File: config.mk
export PLATFORM = asap7
export DESIGN_NAME = master_arbiter
export DESIGN_NICKNAME = d
export VERILOG_FILES = /design/src/rtl/master_arbiter.sv
export SDC_FILE = /design/constraint.sdc
export NUM_CORES = 1
export LEC_CHECK = 0
export BUFFER_PORTS_ARGS = -buffer_cell BUFx4_ASAP7_75t_R
export CORE_MARGIN = 1
export CORE_UTILIZATION = 45
export CORNER = TC
export DETAILED_ROUTE_END_ITERATION = 10
export PLACE_DENSITY = 0.67
export SYNTH_ARGS = -nofsm -noshare
export SYNTH_HDL_FRONTEND = slang
export SYNTH_SLANG_ARGS = --single-unit
File: constraint.sdc
# times in ps, capacitances in fF
create_clock -name CLK -period 450 [get_ports CLK]
set_input_delay 22.5 -clock CLK [delete_from_list [all_inputs] [get_ports CLK]]
set_output_delay 22.5 -clock CLK [all_outputs]
set_load 2 [all_outputs]
File: src/rtl/master_arbiter.sv
// master_arbiter
//   Round-robin bus arbiter. Produces a registered one-hot grant and the binary
//   SEL code for the downstream bus multiplexer. A grant is held until the owner
//   drops its request, followed by one dead turnaround cycle before the next grant.
//   Optional watchdog (build macro ARB_TIMEOUT_EN) revokes an owner that keeps
//   the bus for MAX_HOLD cycles and gives it lowest priority for the next pick.
//
// Ports
//   CLK      in   clock, all state on rising edge
//   RESET_N  in   asynchronous active-low reset
//   REQ      in   per-master request level, held for the whole transfer
//   GNT      out  one-hot grant, all-zero when no owner (registered)
//   SEL      out  index of current/last owner for the multiplexer (registered)
//   BUSY     out  high while a grant is active (|GNT)
//   TIMEOUT  out  one-cycle pulse on watchdog revoke; constant 0 without ARB_TIMEOUT_EN
//
// States
//   ST_IDLE    | no owner, arbitrate on any request
//   ST_GRANT   | owner holds the bus while its request stays high
//   ST_RELEASE | bus turnaround cycle, arbitrate exactly as in idle

module master_arbiter #(
  parameter int NUM_OF_INPUT    = 16,
  parameter int NUM_OF_SEL_BITS = 4,
  parameter int MAX_HOLD        = 255
) (
  input  logic                       CLK,
  input  logic                       RESET_N,
  input  logic [NUM_OF_INPUT-1:0]    REQ,
  output logic [NUM_OF_INPUT-1:0]    GNT,
  output logic [NUM_OF_SEL_BITS-1:0] SEL,
  output logic                       BUSY,
  output logic                       TIMEOUT
);

  typedef enum logic [1:0] {
    ST_IDLE    = 2'd0,
    ST_GRANT   = 2'd1,
    ST_RELEASE = 2'd2
  } state_t;

  state_t                     r_state, w_state_nxt;
  logic [NUM_OF_INPUT-1:0]    r_gnt, w_gnt_nxt;
  logic [NUM_OF_SEL_BITS-1:0] r_sel, w_sel_nxt;
  logic [NUM_OF_SEL_BITS-1:0] r_ptr, w_ptr_nxt;

  logic                       w_any;
  logic [NUM_OF_SEL_BITS-1:0] w_win;
  int                         w_idx;
  logic                       w_new_grant;
  logic                       w_revoke;

  // Search starts one past the last owner and wraps, so the last owner is
  // considered last and still wins when it is the only requester.
  always_comb begin
    w_any = 1'b0;
    w_win = '0;
    w_idx = 0;
    for (int k = 1; k <= NUM_OF_INPUT; k++) begin
      w_idx = int'(r_ptr) + k;
      if (w_idx >= NUM_OF_INPUT) w_idx = w_idx - NUM_OF_INPUT;
      if (!w_any && REQ[NUM_OF_SEL_BITS'(w_idx)]) begin
        w_any = 1'b1;
        w_win = NUM_OF_SEL_BITS'(w_idx);
      end
    end
  end

  always_comb begin
    w_state_nxt = r_state;
    w_gnt_nxt   = r_gnt;
    w_sel_nxt   = r_sel;
    w_ptr_nxt   = r_ptr;
    w_new_grant = 1'b0;
    case (r_state)
      ST_IDLE, ST_RELEASE: begin
        if (w_any) begin
          w_state_nxt      = ST_GRANT;
          w_gnt_nxt        = '0;
          w_gnt_nxt[w_win] = 1'b1;
          w_sel_nxt        = w_win;
          w_ptr_nxt        = w_win;
          w_new_grant      = 1'b1;
        end else begin
          w_state_nxt = ST_IDLE;
          w_gnt_nxt   = '0;
        end
      end
      ST_GRANT: begin
        // SEL keeps the owner index through release so the mux output is stable.
        if (!REQ[r_ptr] || w_revoke) begin
          w_state_nxt = ST_RELEASE;
          w_gnt_nxt   = '0;
        end
      end
      default: begin
        w_state_nxt = ST_IDLE;
        w_gnt_nxt   = '0;
      end
    endcase
  end

  always_ff @(posedge CLK or negedge RESET_N) begin
    if (!RESET_N) begin
      r_state <= ST_IDLE;
      r_gnt   <= '0;
      r_sel   <= '0;
      r_ptr   <= NUM_OF_SEL_BITS'(NUM_OF_INPUT - 1);
    end else begin
      r_state <= w_state_nxt;
      r_gnt   <= w_gnt_nxt;
      r_sel   <= w_sel_nxt;
      r_ptr   <= w_ptr_nxt;
    end
  end

`ifdef ARB_TIMEOUT_EN
  localparam logic [15:0] HOLD_LAST = 16'(MAX_HOLD - 1);

  logic [15:0] r_hold_cnt;
  logic        r_timeout;

  // Counter holds the number of completed grant cycles; revoke fires on the
  // edge that would make it MAX_HOLD. The pointer is left on the offender.
  assign w_revoke = (r_state == ST_GRANT) && REQ[r_ptr] && (r_hold_cnt == HOLD_LAST);

  always_ff @(posedge CLK or negedge RESET_N) begin
    if (!RESET_N) begin
      r_hold_cnt <= '0;
      r_timeout  <= 1'b0;
    end else begin
      r_timeout <= w_revoke;
      if (w_new_grant)              r_hold_cnt <= '0;
      else if (r_state == ST_GRANT) r_hold_cnt <= r_hold_cnt + 16'd1;
    end
  end

  assign TIMEOUT = r_timeout;
`else
  logic w_unused;

  assign w_revoke = 1'b0;
  assign TIMEOUT  = 1'b0;
  assign w_unused = w_new_grant | (MAX_HOLD != 0);
`endif

  assign GNT  = r_gnt;
  assign SEL  = r_sel;
  assign BUSY = |r_gnt;

endmodule

File: asap7_excerpts/config.mk
# From asap7/config.mk (excerpt)
# A value set with ?= is a default, which the design's own settings replace.
export DONT_USE_CELLS          = *x1p*_ASAP7* *xp*_ASAP7*
export DONT_USE_CELLS          += SDF* ICG*
export MIN_ROUTING_LAYER       ?= M2
export MIN_CLK_ROUTING_LAYER   ?= M4
export MAX_ROUTING_LAYER       ?= M7
File: asap7_excerpts/tech.lef
# From asap7/lef/asap7_tech_1x_201209.lef (excerpt)
LAYER M1
  TYPE ROUTING ;
  DIRECTION VERTICAL ;
  PITCH 0.036 ;
  WIDTH 0.018 ;
END M1
LAYER M2
  TYPE ROUTING ;
  DIRECTION HORIZONTAL ;
  WIDTH 0.018 ;
  PITCH 0.045 0.036 ;
END M2
LAYER M3
  TYPE ROUTING ;
  DIRECTION VERTICAL ;
  PITCH 0.036 ;
  WIDTH 0.018 ;
END M3
LAYER M4
  TYPE ROUTING ;
  DIRECTION HORIZONTAL ;
  PITCH 0.048 ;
  WIDTH 0.024 ;
END M4
LAYER M5
  TYPE ROUTING ;
  DIRECTION VERTICAL ;
  PITCH 0.048 ;
  WIDTH 0.024 ;
END M5
LAYER M6
  TYPE ROUTING ;
  DIRECTION HORIZONTAL ;
  PITCH 0.064 ;
  WIDTH 0.032 ;
END M6
LAYER M7
  TYPE ROUTING ;
  DIRECTION VERTICAL ;
  PITCH 0.064 ;
  WIDTH 0.032 ;
  TYPE ROUTING ;
  DIRECTION VERTICAL ;
END M7
# From asap7/lef/asap7sc7p5t_28_R_1x_220121a.lef (excerpt)
SITE asap7sc7p5t
  CLASS CORE ;
  SIZE 0.054 BY 0.270 ;
END asap7sc7p5t
File: asap7_excerpts/setRC.tcl
# From asap7/setRC.tcl (excerpt)
# Resistance in kohm and capacitance in fF, per um of wire. Final timing uses extracted values instead.
set_layer_rc -layer M2 -resistance 4.62311E-02 -capacitance 1.84542E-01
set_layer_rc -layer M3 -resistance 3.63251E-02 -capacitance 1.53955E-01
set_layer_rc -layer M4 -resistance 2.03083E-02 -capacitance 1.89434E-01
set_layer_rc -layer M5 -resistance 1.93005E-02 -capacitance 1.71593E-01
set_layer_rc -layer M6 -resistance 1.18619E-02 -capacitance 1.76146E-01
set_layer_rc -layer M7 -resistance 1.25311E-02 -capacitance 1.47030E-01
set_wire_rc -signal -resistance 3.23151E-02 -capacitance 1.73323E-01
set_wire_rc -clock -resistance 5.13971E-02 -capacitance 1.44549E-01
File: asap7_excerpts/cells.lib
/* Excerpt of the cell library that the flow read, with its values unchanged. It holds, for a
   selection of cell families, the type with the most total area after synthesis of the first run.
   It also covers part of the worst setup path after synthesis of the first run. Some of that path's
   arcs have their delay table, in full. Where several tables fit an arc's edges, the slowest sets
   its delay; tables that set no delay on this path are left out. The other tables are samples, cut
   to their first index points. Units and nominal conditions, the same in each file, are given once.
   Everything else is left out. */
/* asap7/lib/NLDM/asap7sc7p5t_AO_RVT_TT_nldm_211120.lib.gz */
library (asap7sc7p5t_AO_RVT_TT_nldm_211120) {
  delay_model : table_lookup;
  capacitive_load_unit (1,ff);
  leakage_power_unit : "1pW";
  time_unit : "1ps";
  voltage_unit : "1V";
  nom_temperature : 25;
  nom_voltage : 0.7;
  operating_conditions (PVT_0P7V_25C) {
    process : 1;
    temperature : 25;
    voltage : 0.7;
  }
  lu_table_template (delay_template_7x7_x1) {
    variable_1 : input_net_transition;
    variable_2 : total_output_net_capacitance;
  }
  cell (AO211x2_ASAP7_75t_R) {
    area : 0.23328;
    pin (Y) {
      direction : output;
      function : "(A1 * A2) + (B) + (C)";
      timing () {
        related_pin : "A1";
        timing_sense : positive_unate;
        timing_type : combinational;
        cell_rise (delay_template_7x7_x1) {
          index_1 ("5, 10, 20, 40, 80, 160, 320");
          index_2 ("1.44, 2.88, 5.76, 11.52, 23.04, 46.08, 92.16");
          values ( \
            "27.1353, 31.0395, 37.6926, 49.7125, 72.8282, 118.603, 209.873", \
            "28.5123, 32.4394, 39.0943, 51.1067, 74.2289, 120.005, 211.276", \
            "31.5624, 35.4667, 42.0946, 54.1228, 77.2592, 123.032, 214.308", \
            "38.0272, 41.8982, 48.5333, 60.5586, 83.6885, 129.473, 220.757", \
            "47.8781, 51.8491, 58.566, 70.6803, 93.858, 139.648, 230.952", \
            "61.7426, 65.98, 72.7511, 84.7545, 108.146, 154.281, 245.402", \
            "81.2929, 85.9363, 93.04, 105.288, 128.415, 174.312, 266.056" \
          );
        }
      }
    }
    pin (A1) {
      direction : input;
      capacitance : 0.904652;
    }
    pin (A2) {
      direction : input;
      capacitance : 0.85239;
    }
    pin (B) {
      direction : input;
      capacitance : 0.820134;
    }
    pin (C) {
      direction : input;
      capacitance : 0.859869;
    }
  }
}
/* asap7/lib/NLDM/asap7sc7p5t_INVBUF_RVT_TT_nldm_220122.lib.gz */
library (asap7sc7p5t_INVBUF_RVT_TT_nldm_211120) {
  lu_table_template (delay_template_7x7_x1) {
    variable_1 : input_net_transition;
    variable_2 : total_output_net_capacitance;
  }
  cell (BUFx2_ASAP7_75t_R) {
    area : 0.0729;
    pin (Y) {
      direction : output;
      function : "A";
      timing () {
        related_pin : "A";
        timing_sense : positive_unate;
        timing_type : combinational;
        cell_rise (delay_template_7x7_x1) {
          index_1 ("5, 10, 20, 40, 80, 160, 320");
          index_2 ("1.44, 2.88, 5.76, 11.52, 23.04, 46.08, 92.16");
          values ( \
            "17.1391, 20.4947, 26.5415, 38.1179, 60.9729, 106.576, 197.685", \
            "18.9382, 22.2233, 28.3809, 39.8884, 62.7182, 108.327, 199.436", \
            "22.2077, 25.515, 31.5351, 43.0399, 65.9169, 111.526, 202.637", \
            "27.6291, 31.04, 37.1229, 48.6769, 71.4952, 117.088, 208.215", \
            "34.9755, 38.488, 44.615, 56.2311, 79.1033, 124.755, 215.846", \
            "44.65, 48.4698, 54.6971, 66.3408, 89.2373, 135.164, 226.117", \
            "56.8816, 61.3067, 67.9985, 79.7046, 102.412, 148.057, 239.265" \
          );
        }
      }
    }
    pin (A) {
      direction : input;
      capacitance : 0.534279;
    }
  }
}
/* asap7/lib/NLDM/asap7sc7p5t_OA_RVT_TT_nldm_211120.lib.gz */
library (asap7sc7p5t_OA_RVT_TT_nldm_211120) {
  power_lut_template (power_template_7x7_x1) {
    variable_1 : input_transition_time;
    variable_2 : total_output_net_capacitance;
  }
  cell (OA211x2_ASAP7_75t_R) {
    area : 0.11664;
    leakage_power () {
      value : 158.446;
    }
    pin (Y) {
      direction : output;
      function : "(A1 * B * C) + (A2 * B * C)";
      internal_power () {
        related_pin : "C";
        when : "(!A1 * A2 * B)";
        rise_power (power_template_7x7_x1) {
          index_1 ("5, 10, 20");
          index_2 ("1.44, 2.88, 5.76");
          values ( \
            "0.182451, 0.188444, 0.196101", \
            "0.18054, 0.186668, 0.194851", \
            "0.179179, 0.184837, 0.192528" \
          );
        }
      }
    }
    pin (A1) {
      direction : input;
      capacitance : 0.488092;
    }
    pin (A2) {
      direction : input;
      capacitance : 0.516908;
    }
    pin (B) {
      direction : input;
      capacitance : 0.393812;
    }
    pin (C) {
      direction : input;
      capacitance : 0.404454;
    }
  }
}
/* asap7/lib/NLDM/asap7sc7p5t_SEQ_RVT_TT_nldm_220123.lib */
library (asap7sc7p5t_SEQ_RVT_TT_nldm_220123) {
  power_lut_template (passive_power_template_7x1) {
    variable_1 : input_transition_time;
  }
  cell (DFFASRHQNx1_ASAP7_75t_R) {
    area : 0.37908;
    leakage_power () {
      value : 288.555;
    }
    pin (QN) {
      direction : output;
      function : "IQN";
    }
    pin (CLK) {
      direction : input;
      capacitance : 0.462899;
      internal_power () {
        when : "(!D * !RESETN * !SETN * !QN)";
        rise_power (passive_power_template_7x1) {
          index_1 ("5, 10, 20");
          values ( \
            "0.267014, 0.264108, 0.259228" \
          );
        }
      }
    }
    pin (D) {
      direction : input;
      capacitance : 0.561679;
    }
    pin (RESETN) {
      direction : input;
      capacitance : 0.73979;
    }
    pin (SETN) {
      direction : input;
      capacitance : 1.07945;
    }
    ff (IQN,IQNN) {
      clear : "!SETN";
      clocked_on : "CLK";
      next_state : "!D";
      preset : "!RESETN";
    }
  }
}
/* asap7/lib/NLDM/asap7sc7p5t_SIMPLE_RVT_TT_nldm_211120.lib.gz */
library (asap7sc7p5t_SIMPLE_RVT_TT_nldm_211120) {
  lu_table_template (delay_template_7x7_x1) {
    variable_1 : input_net_transition;
    variable_2 : total_output_net_capacitance;
  }
  cell (AND3x1_ASAP7_75t_R) {
    area : 0.08748;
    leakage_power () {
      value : 100.76;
    }
    pin (Y) {
      direction : output;
      function : "(A * B * C)";
    }
    pin (A) {
      direction : input;
      capacitance : 0.589755;
    }
    pin (B) {
      direction : input;
      capacitance : 0.553015;
    }
    pin (C) {
      direction : input;
      capacitance : 0.55229;
    }
  }
  cell (NAND2x1_ASAP7_75t_R) {
    area : 0.08748;
    leakage_power () {
      value : 91.2355;
    }
    pin (Y) {
      direction : output;
      function : "(!A) + (!B)";
    }
    pin (A) {
      direction : input;
      capacitance : 0.990183;
    }
    pin (B) {
      direction : input;
      capacitance : 0.990331;
    }
  }
  cell (OR3x1_ASAP7_75t_R) {
    area : 0.08748;
    leakage_power () {
      value : 98.7865;
    }
    pin (Y) {
      direction : output;
      function : "(A) + (B) + (C)";
    }
    pin (A) {
      direction : input;
      capacitance : 0.591509;
    }
    pin (B) {
      direction : input;
      capacitance : 0.553062;
    }
    pin (C) {
      direction : input;
      capacitance : 0.553348;
    }
  }
  cell (XOR2x2_ASAP7_75t_R) {
    area : 0.16038;
    pin (Y) {
      direction : output;
      function : "(A * !B) + (!A * B)";
      timing () {
        related_pin : "B";
        timing_sense : negative_unate;
        timing_type : combinational;
        when : "A";
        cell_rise (delay_template_7x7_x1) {
          index_1 ("5, 10, 20, 40, 80, 160, 320");
          index_2 ("1.44, 2.88, 5.76, 11.52, 23.04, 46.08, 92.16");
          values ( \
            "32.5345, 36.3248, 42.84, 54.7157, 77.7193, 123.356, 214.509", \
            "34.2749, 38.0655, 44.5554, 56.4433, 79.4343, 125.095, 216.234", \
            "37.7394, 41.5295, 48.0387, 59.902, 82.9035, 128.555, 219.702", \
            "43.6157, 47.4716, 53.9766, 65.8144, 88.7999, 134.452, 225.6", \
            "52.0016, 55.7896, 62.2897, 74.1808, 97.1982, 142.854, 233.986", \
            "63.9462, 67.7605, 74.2719, 86.1931, 109.219, 154.952, 246.014", \
            "81.2097, 85.0174, 91.5746, 103.507, 126.559, 172.199, 263.328" \
          );
        }
      }
    }
    pin (A) {
      direction : input;
      capacitance : 0.920837;
    }
    pin (B) {
      direction : input;
      capacitance : 0.972031;
    }
  }
}
; ---- Cells and area after synthesis of the first run, for the excerpt's cell types
[synth_cells_by_type]
columns = lib_cell, count, area_um2
row1 = DFFASRHQNx1, 26, 9.856
row2 = OA211x2, 50, 5.832
row3 = OR3x1, 41, 3.587
row4 = NAND2x1, 37, 3.237
row5 = AND3x1, 28, 2.449
row6 = AO211x2, 5, 1.166
row7 = BUFx2, 16, 1.166
row8 = XOR2x2, 1, 0.160
row9 = types not in the excerpt (36), 302, 32.455
row10 = all cells, 506, 59.909

; ---- Worst setup path after synthesis of the first run, arc by arc
; OpenSTA, ideal clock, no wires.
[synth_launch]
kind = register -> register
launch_clk_at_ps = 0.0
[synth_arcs]
columns = lib_cell, pins, edge_in_out, input_slew_ps, load_cap_fF, cell_delay_ps
row1 = DFFASRHQNx1, CLK -> QN, rise -> fall, 0.0, 4.08, 71.1
row2 = BUFx3, A -> Y, fall -> fall, 45.8, 9.74, 40.4
row3 = XOR2x2, B -> Y, fall -> rise, 26.9, 2.34, 42.1
row4 = AO21x1, B -> Y, rise -> rise, 16.8, 2.15, 23.5
row5 = OA33x2, A3 -> Y, rise -> rise, 23.2, 1.47, 29.3
row6 = AND2x2, A -> Y, rise -> rise, 13.3, 3.69, 27.0
row7 = AND3x1, A -> Y, rise -> rise, 21.4, 3.59, 39.5
row8 = AND4x1, C -> Y, rise -> rise, 37.0, 2.46, 44.0
row9 = BUFx2, A -> Y, rise -> rise, 30.0, 7.69, 38.2
row10 = AO211x2, A1 -> Y, rise -> rise, 37.4, 1.13, 36.4
row11 = AOI21x1, B -> Y, rise -> fall, 12.2, 2.12, 12.7
row12 = NOR2x1, B -> Y, fall -> rise, 19.3, 6.89, 37.1
row13 = AO32x1, A1 -> Y, rise -> rise, 63.2, 0.56, 35.0
[synth_capture]
arrival_time_ps = 476.2
t_required_ps = 427.7
path_slack_ps = -48.5

==> out/results.txt, run 1 <==
The flow ran to the end, but the final reports show violations. The checks that failed: setup timing. Counting the buffers created by CTS gives 3.

The area added between synthesis and finish works out to 32.9%. Data arrives at the worst endpoint at 550 ps. For this run, the top clock speed supported by timing is 2.00 GHz. Average wire per cell in the routed design: 2.21 um. Global routing finished with a remaining overflow of 0.

The length in cells of the worst reg-to-reg path is 13, and the number of buffers and inverters on the critical path is 3. The time the worst path needs with I/O delays and setup was 499 ps. Port buffering added 38 buffers. The final setup slack of the worst path is -49.1 ps, and the H-tree depth is 1. For the count of mapped cells out of synthesis, the log shows 506. The logs give 13.2 ps for the worst slack on hold paths and -978 ps for the accumulated negative setup slack.

The fraction of synthesized cell area in xor and xnor cells was 2.73%; the headroom to the max-slew limit was 68.8%. Counting flops and latches in the post-synthesis netlist gives 26. Summing every instance area after synthesis gives 59.9 um^2. Summed over all layers, the routed wires come to 1680 um. The worst endpoint required time was 501 ps.

The complex-gate fraction of the synthesized area is 36.1%. STA classifies the critical path startpoint as a flop. The launch point of the critical path was r_ptr[1]$_DFFE_PN1P_. The tools report the slack of the worst reg-to-reg path as -49 ps. For the antenna cell count, the log shows 0.

Largest area contributor in the synthesized netlist: DFFASRHQNx1_ASAP7_75t_R. The number of different library cells used by synthesis comes to 44. For the pin with the worst max-slew slack, the measured transition is 99.9 ps. Among cell families on the critical path, the largest total delay comes from simple AND/OR/NAND/NOR gates. The via count of the routed design came out at 5934. The number of violations of the max-capacitance limit was 0.

Setup repair after global routing could not meet its margin everywhere. OA211x2_ASAP7_75t_R is the most common cell in the netlist. For the final max-slew violation count, the log shows 0. The detailed-router iteration count before antenna repair is 4, and the effective utilization at floorplan is 45.9%. Share of post-route cells with drive strength above 1: 48.7%. By area the synthesized netlist is led by DFFASRHQNx1_ASAP7_75t_R, OA211x2_ASAP7_75t_R, OR3x1_ASAP7_75t_R, NAND2x1_ASAP7_75t_R, AND3x1_ASAP7_75t_R.

The tree built by TritonCTS fans out to 26 sinks. The final layout contains 698 nets. The number of endpoints failing setup at the final stage was 24; the final-report hold violation count was 0. The detail route stage leaves a number of antenna-violating nets equal to 0.

The width of the chip came out at 13.5 um. TritonCTS built the clock tree. The core region is 130 um^2. The first-pass GRT wire length is 2600 um. The mean number of vias per cell was 7.78. The share of synthesized registers carrying an async set or reset is 100%, and the cell depth of the worst setup path is 13.

Of all nets on the critical path, the largest fanout is 18. The end point of the critical path is GNT[3]$_DFFE_PN0P_. By count the netlist is led by OA211x2_ASAP7_75t_R, INVx1_ASAP7_75t_R, OR3x1_ASAP7_75t_R. The die is 13.5 um tall. Dividing the final minimum period by the clock period gives 111%.

The number of global-route vias before repair was 5167. Type of the most critical hold path: input port to async pin. The flip-flop cell with the highest count after synthesis was DFFASRHQNx1_ASAP7_75t_R. The slowest stage of the critical path belongs to the cell DFFASRHQNx1_ASAP7_75t_R. For the insertion delay to the later sink of the worst-skew pair, the log shows 55 ps. Of the synthesized area, sequential elements account for 16.5%.

Global routing used 11.0% of the available tracks across all layers. The weighted congestion at the end of routability-driven global placement came out at 0.635. The endpoint identified for the worst register-to-register timing path is GNT[3]$_DFFE_PN0P_. The floorplan step defined a die boundary enclosing 183 um^2.

Number of design rule violations left after detail routing: 0. The HPWL after detailed placement is 1410 um. After Yosys synthesis, and, or, nand and nor cells account for 36.3% of the synthesized area. The critical path's most frequent cell was BUFx6f_ASAP7_75t_R. Average instance area after synthesis: 0.118 um^2. The share of synthesized area in the top cell type comes to 16.5%.

Walking the worst path, the cells encountered are BUFx6f, BUFx6f, OR3x1, AO21x1, OA33x2, AND2x2, AND3x4, AND3x1, BUFx3, OA21x2, OR5x1, OR3x2, AO32x1. After Yosys synthesis, full adders, half adders and majority gates account for 0% of the synthesized area. Entering global routing, the biggest net connects 23 pins. Counting the fill cells in the layout gives 757. Reg-to-reg critical path startpoint: r_ptr[1]$_DFFE_PN1P_. The tools report the number of warning messages in the yosys log as 1. Clock skew on the completed layout was measured at 5.15 ps. In this run, the number of DRC markers left after iteration 0 of detailed routing was 178. The placement row count was 42. The critical path class is flop to flop.

The largest single stage delay on the critical path is 65 ps. The buffer cell driving the clock tree root is BUFx4_ASAP7_75t_R. For the maximum buffer depth of the clock tree, the log shows 2. The combinational family with the most area after synthesis is simple AND/OR/NAND/NOR gates. The clock-pin slew reported for the worst setup and hold paths after clock tree synthesis came out at 25 ps. The worst setup path is captured at a flop.

For this design the top-level I/O count stands at 40.
[kinds of logic (layout without fill, tap and decap cells)]
family | after synthesis | in the layout
simple gates | 223 | 224
compound gates | 170 | 170
buf+inv | 75 | 222
flops | 26 | 26
xor+xnor | 10 | 10
other cells | 2 | 27
[metrics by stage]
stage	worst slack [ps]	area, um^2	utilization (%)	std cells
after floorplan	-38.5	62.5	-	531
after global placement	-39.5	77.0	59.0	745
after detailed placement	-44.9	77.0	59.0	745
after CTS	-47.0	78.4	60.1	755
after global routing	-59.6	79.6	61.0	763
final	-49.1	79.6	61.0	763
[routing by layer]
layer / track usage, % / share of wire (%) / wire length, um
M2: 26.5 / 36 / 602
M3: 24.1 / 52 / 881
M4: 1.35 / 11 / 179
M5: 0.762 / 1.1 / 19
M6: 0 / 0 / 0
M7: 0 / 0 / 0
[repair_timing]
item                                   CTS  global route
setup endpoints to repair               24            25
hold buffers                             4             0
cloned                                   0             1
setup buffers                            2             7
endpoints found under the hold margin   26             0
gates resized for setup                  4             8
pin swaps                                6             9
[layout make-up]
| cell class | instances | area (um^2) | area share (%) |
|---|---|---|---|
| Clock buffer | 4 | 0.481 | 0.605 |
| Timing Repair Buffer | 172 | 17.1 | 21.5 |
| Inverter | 46 | 2.01 | 2.53 |
| Sequential cell | 26 | 9.86 | 12.4 |
| Tap cell | 84 | 2.45 | 3.08 |
| Tie cell | 27 | 1.18 | 1.48 |
| Multi-Input combinational cell | 404 | 46.5 | 58.4 |
[worst register-to-register path, stage by stage (launching register included)]
cell and delay (ps):
DFFASRHQNx1_ASAP7_75t_R 65, BUFx6f_ASAP7_75t_R 28, BUFx6f_ASAP7_75t_R 30, OR3x1_ASAP7_75t_R 42
AO21x1_ASAP7_75t_R 32, OA33x2_ASAP7_75t_R 45, AND2x2_ASAP7_75t_R 28, AND3x4_ASAP7_75t_R 27
AND3x1_ASAP7_75t_R 22, BUFx3_ASAP7_75t_R 21, OA21x2_ASAP7_75t_R 17, OR5x1_ASAP7_75t_R 54
OR3x2_ASAP7_75t_R 50, AO32x1_ASAP7_75t_R 36
[worst min-delay path by stage]
stage	cells after the start	slack, ps	to	startpoint
after floorplan	0	-4	r_ptr[0]$_DFFE_PN1P_	RESET_N
after global placement	1	36	GNT[13]$_DFFE_PN0P_	RESET_N
after detailed placement	1	37	GNT[13]$_DFFE_PN0P_	RESET_N
after CTS	4	12	r_ptr[3]$_DFFE_PN1P_	RESET_N
after global routing	4	11	r_ptr[3]$_DFFE_PN1P_	RESET_N
final	4	13	r_ptr[3]$_DFFE_PN1P_	RESET_N
[placed cells by master, fill, tap and decap left out, types with 11 or more instances in the layout]
master / instances
AOI21x1_ASAP7_75t_R: 13
BUFx6f_ASAP7_75t_R: 21
BUFx4_ASAP7_75t_R: 41
AO21x1_ASAP7_75t_R: 12
OR4x1_ASAP7_75t_R: 11
AND2x2_ASAP7_75t_R: 21
AND3x1_ASAP7_75t_R: 25
OA21x2_ASAP7_75t_R: 15
OR3x1_ASAP7_75t_R: 41
OA211x2_ASAP7_75t_R: 50
DFFASRHQNx1_ASAP7_75t_R: 26
NOR2x1_ASAP7_75t_R: 19
TIEHIx1_ASAP7_75t_R: 26
INVx1_ASAP7_75t_R: 46
NAND2x1_ASAP7_75t_R: 34
BUFx3_ASAP7_75t_R: 107
AO32x1_ASAP7_75t_R: 18
AND4x1_ASAP7_75t_R: 13
[flip-flops by register name, summed over array words and instances (netlist names)]
signal   count
SEL          4
r_state      2
GNT         16
r_ptr        4
Power of run 1 is not shown: default switching activity piles up to over one toggle a cycle in this logic, so the estimate is an artifact.
==> inputs of run 2 (changes only) <==
--- a/config.mk
+++ b/config.mk
@@ -10,7 +10,7 @@
 export CORE_UTILIZATION = 45
 export CORNER = TC
 export DETAILED_ROUTE_END_ITERATION = 10
-export PLACE_DENSITY = 0.67
+export REMOVE_ABC_BUFFERS = 1
 export SYNTH_ARGS = -nofsm -noshare
 export SYNTH_HDL_FRONTEND = slang
 export SYNTH_SLANG_ARGS = --single-unit
==> constraint.sdc (replaced) <==
# times in ps, capacitances in fF
create_clock -name CLK -period 470 [get_ports CLK]
set_input_delay 23.5 -clock CLK [delete_from_list [all_inputs] [get_ports CLK]]
set_output_delay 23.5 -clock CLK [all_outputs]
set_load 2 [all_outputs]
==> run 2 against run 1 <==
- the run still ends with setup timing unresolved
- fmax shrank 3.3%
- first-iteration DRC count fell by 33%
- cell area up 2.8%
- via count up 5.4%
- wire length up 7.0%
- worst setup slack better by 3.2 ps
- critical path type unchanged
==> out/results.txt, run 2 (synthesis results as in run 1) <==
The flow ran to the end, but the final reports show violations. Failing checks: setup timing (unchanged). The number of violations of the max-capacitance limit was 0 (unchanged); the y dimension of the die was 13.5 um (unchanged). The run gives 81.8 um^2 (was 79.6 um^2) as the post-route cell area.

Most frequent cells in the layout: BUFx3_ASAP7_75t_R, OA211x2_ASAP7_75t_R, INVx1_ASAP7_75t_R (unchanged). The weighted congestion at the end of routability-driven global placement is 0.624 (was 0.635). The kind of cell adding the most delay to the critical path was simple AND/OR/NAND/NOR gates (unchanged). Ordered cell list for the critical path: BUFx6f, BUFx12f, OR3x1, AND2x4, OR4x1, OA211x2, OA21x2, AND4x1, BUFx3, AO32x1, OR5x1, OR3x2, AO32x1 (was BUFx6f, BUFx6f, OR3x1, AO21x1, OA33x2, AND2x2, AND3x4, AND3x1, BUFx3, OA21x2, OR5x1, OR3x2, AO32x1).

TritonCTS built the clock tree. The tools report the final-report hold violation count as 0 (unchanged). The delay of the slowest cell on the worst path works out to 68 ps (was 65 ps).

Setup repair after global routing could not meet its margin everywhere. The tools report the buffer cell driving the clock tree root as BUFx4_ASAP7_75t_R (unchanged). The critical path's most frequent cell is AO32x1_ASAP7_75t_R (was BUFx6f_ASAP7_75t_R). The tools report the effective utilization at floorplan as 45.9% (unchanged). The run gives 1.94 GHz (was 2.00 GHz) as the maximum frequency from static timing analysis.

Antenna cell count: 0 (unchanged). The number of port buffers works out to 38 (unchanged). The run gives 11.8% (was 11.0%) as the global-route usage over all layers.

The logs give 522 ps (was 501 ps) for the worst endpoint required time and 1470 um (was 1410 um) for the estimated wirelength of the detail-placed design. The area added between synthesis and finish works out to 36.6% (was 32.9%). Instance area after placement: 77.0 um^2 (about the same).

Number of buffers created by CTS: 3 (unchanged). The type of the most critical hold path was input port to async pin (unchanged). The number of nets with antenna violations after routing was 0 (unchanged); the width of the chip was 13.5 um (unchanged).

The placement row count was 42 (unchanged); the final worst-path cycle share was 110% (was 111%). For the detailed-router iteration count before antenna repair, the log shows 6 (was 4). Most common cell after layout, fill and taps aside: BUFx3_ASAP7_75t_R (unchanged).

The logs give 55 ps (about the same) for the insertion delay to the later sink of the worst-skew pair and -46.0 ps (was -49.1 ps) for the final setup slack of the worst path. The logs give 1800 um (was 1680 um) for the final routed wirelength across all metal layers and 5391 (was 5167) for the number of global-route vias before repair. The tools report the I/O pin total as 40 (unchanged). For the worst slack on hold paths, the log shows 7.19 ps (was 13.2 ps). Average wire per cell in the routed design: 2.30 um (was 2.21 um). The first-pass GRT wire length came out at 2760 um (was 2600 um). Share of post-route cells with drive strength above 1: 49.4% (was 48.7%). The logs give 183 um^2 (unchanged) for the overall die area and 25 (was 23) for the largest net degree at the start of global routing.

Time the worst path needs with I/O delays and setup: 516 ps (was 499 ps). The length in cells of the worst reg-to-reg path came out at 13 (unchanged). The worst-case setup slack after placement came out at -44.6 ps (was -44.9 ps). Critical path class: flop to flop (unchanged).

The run gives 3.21 ps (was 5.15 ps) as the worst setup skew after layout. Cell type of the slowest stage on the worst timing path: DFFASRHQNx1_ASAP7_75t_R (unchanged). The logs give 120 (was 178) for the number of violations reported at the end of detailed-routing iteration 0 and 720 (was 698) for the final-stage net count. The tools report the number of endpoints failing setup at the final stage as 25 (was 24).

The clock-pin slew reported for the worst setup and hold paths after clock tree synthesis was 25 ps (about the same); the H-tree depth was 1 (unchanged). The number of sinks handled by clock tree synthesis came out at 26 (unchanged). The launching element type of the critical path was a flop (unchanged). The maximum fanout along the worst path is 8 (was 18). Reg-to-reg endpoint: GNT[2]$_DFFE_PN0P_ (was GNT[3]$_DFFE_PN0P_). The signal arrival time at the worst endpoint is 568 ps (was 550 ps), and the number of design rule violations left after detail routing is 0 (unchanged).

The number of buffers and inverters on the critical path was 3 (unchanged). The mean number of vias per cell is 7.98 (was 7.78), and the final max-slew violation count is 0 (unchanged). The transition at the pin with the smallest max-transition slack works out to 113 ps (was 99.9 ps). The tools report the kind of end point of the critical path as a flop (unchanged). Reg-to-reg critical path startpoint: r_ptr[1]$_DFFE_PN1P_ (unchanged).

The area of the core was 130 um^2 (unchanged); the via count of the routed design was 6256 (was 5934). The headroom to the max-slew limit came out at 64.8% (was 68.8%). Slack of the worst reg-to-reg path: -46 ps (was -49 ps). The run gives 2 (unchanged) as the maximum buffer depth of the clock tree. The overall overflow remaining after global route was 0 (unchanged); the number of flip-flops in the largest register was 16 (unchanged).
## run 2: timing repair
action	4_1_cts	5_1_grt
setup endpoints to repair	24	24
pin swaps	25	36
gates cloned	4	0
endpoints found under the hold margin	26	0
hold buffers	4	0
setup buffers	12	4
gates resized for setup	18	17
## run 2: worst max path at each step
stage | endpoint | cells past startpoint | start | slack [ps]
floorplan | GNT[0]$_DFFE_PN0P_ | 10 | r_ptr[1]$_DFFE_PN1P_ | -331
global placement | GNT[3]$_DFFE_PN0P_ | 12 | r_ptr[1]$_DFFE_PN1P_ | -40
detailed placement | GNT[7]$_DFFE_PN0P_ | 12 | r_ptr[1]$_DFFE_PN1P_ | -45
CTS | GNT[6]$_DFFE_PN0P_ | 13 | r_ptr[1]$_DFFE_PN1P_ | -40
global route | GNT[6]$_DFFE_PN0P_ | 15 | r_ptr[1]$_DFFE_PN1P_ | -54
finish | GNT[2]$_DFFE_PN0P_ | 13 | r_ptr[1]$_DFFE_PN1P_ | -46
## run 2: layout make-up
type / count / area, um^2
Clock buffer: 3 / 0.306
Fill cell: 755 / 48.6
Inverter: 46 / 2.01
Multi-Input combinational cell: 403 / 46.4
Sequential cell: 26 / 9.86
Tap cell: 84 / 2.45
Tie cell: 27 / 1.18
Timing Repair Buffer: 195 / 19.6
## run 2: per-stage QoR
stage / cells / TNS, ps / utilization [%]
final: 784 / -917 / 62.7
after global routing: 784 / -1136 / 62.7
after CTS: 780 / -728 / 61.6
after detailed placement: 757 / -785 / 59.1
after global placement: 757 / -677 / 59.1
after floorplan: 502 / -7624 / -
## run 2: routing by layer
layer	track usage (%)	vias up	routed length [um]
M7	0	-	0
M6	0	0	0
M5	1.02	0	27
M4	2.52	58	233
M3	24.3	488	880
M2	29.3	3403	659
M1	-	2307	-
## run 2: worst min-delay path, stage by stage
cell               delay, ps
BUFx2_ASAP7_75t_R         13
BUFx2_ASAP7_75t_R         16
BUFx2_ASAP7_75t_R         16
BUFx4_ASAP7_75t_R         24
Power of run 2 is left out for the same reason.
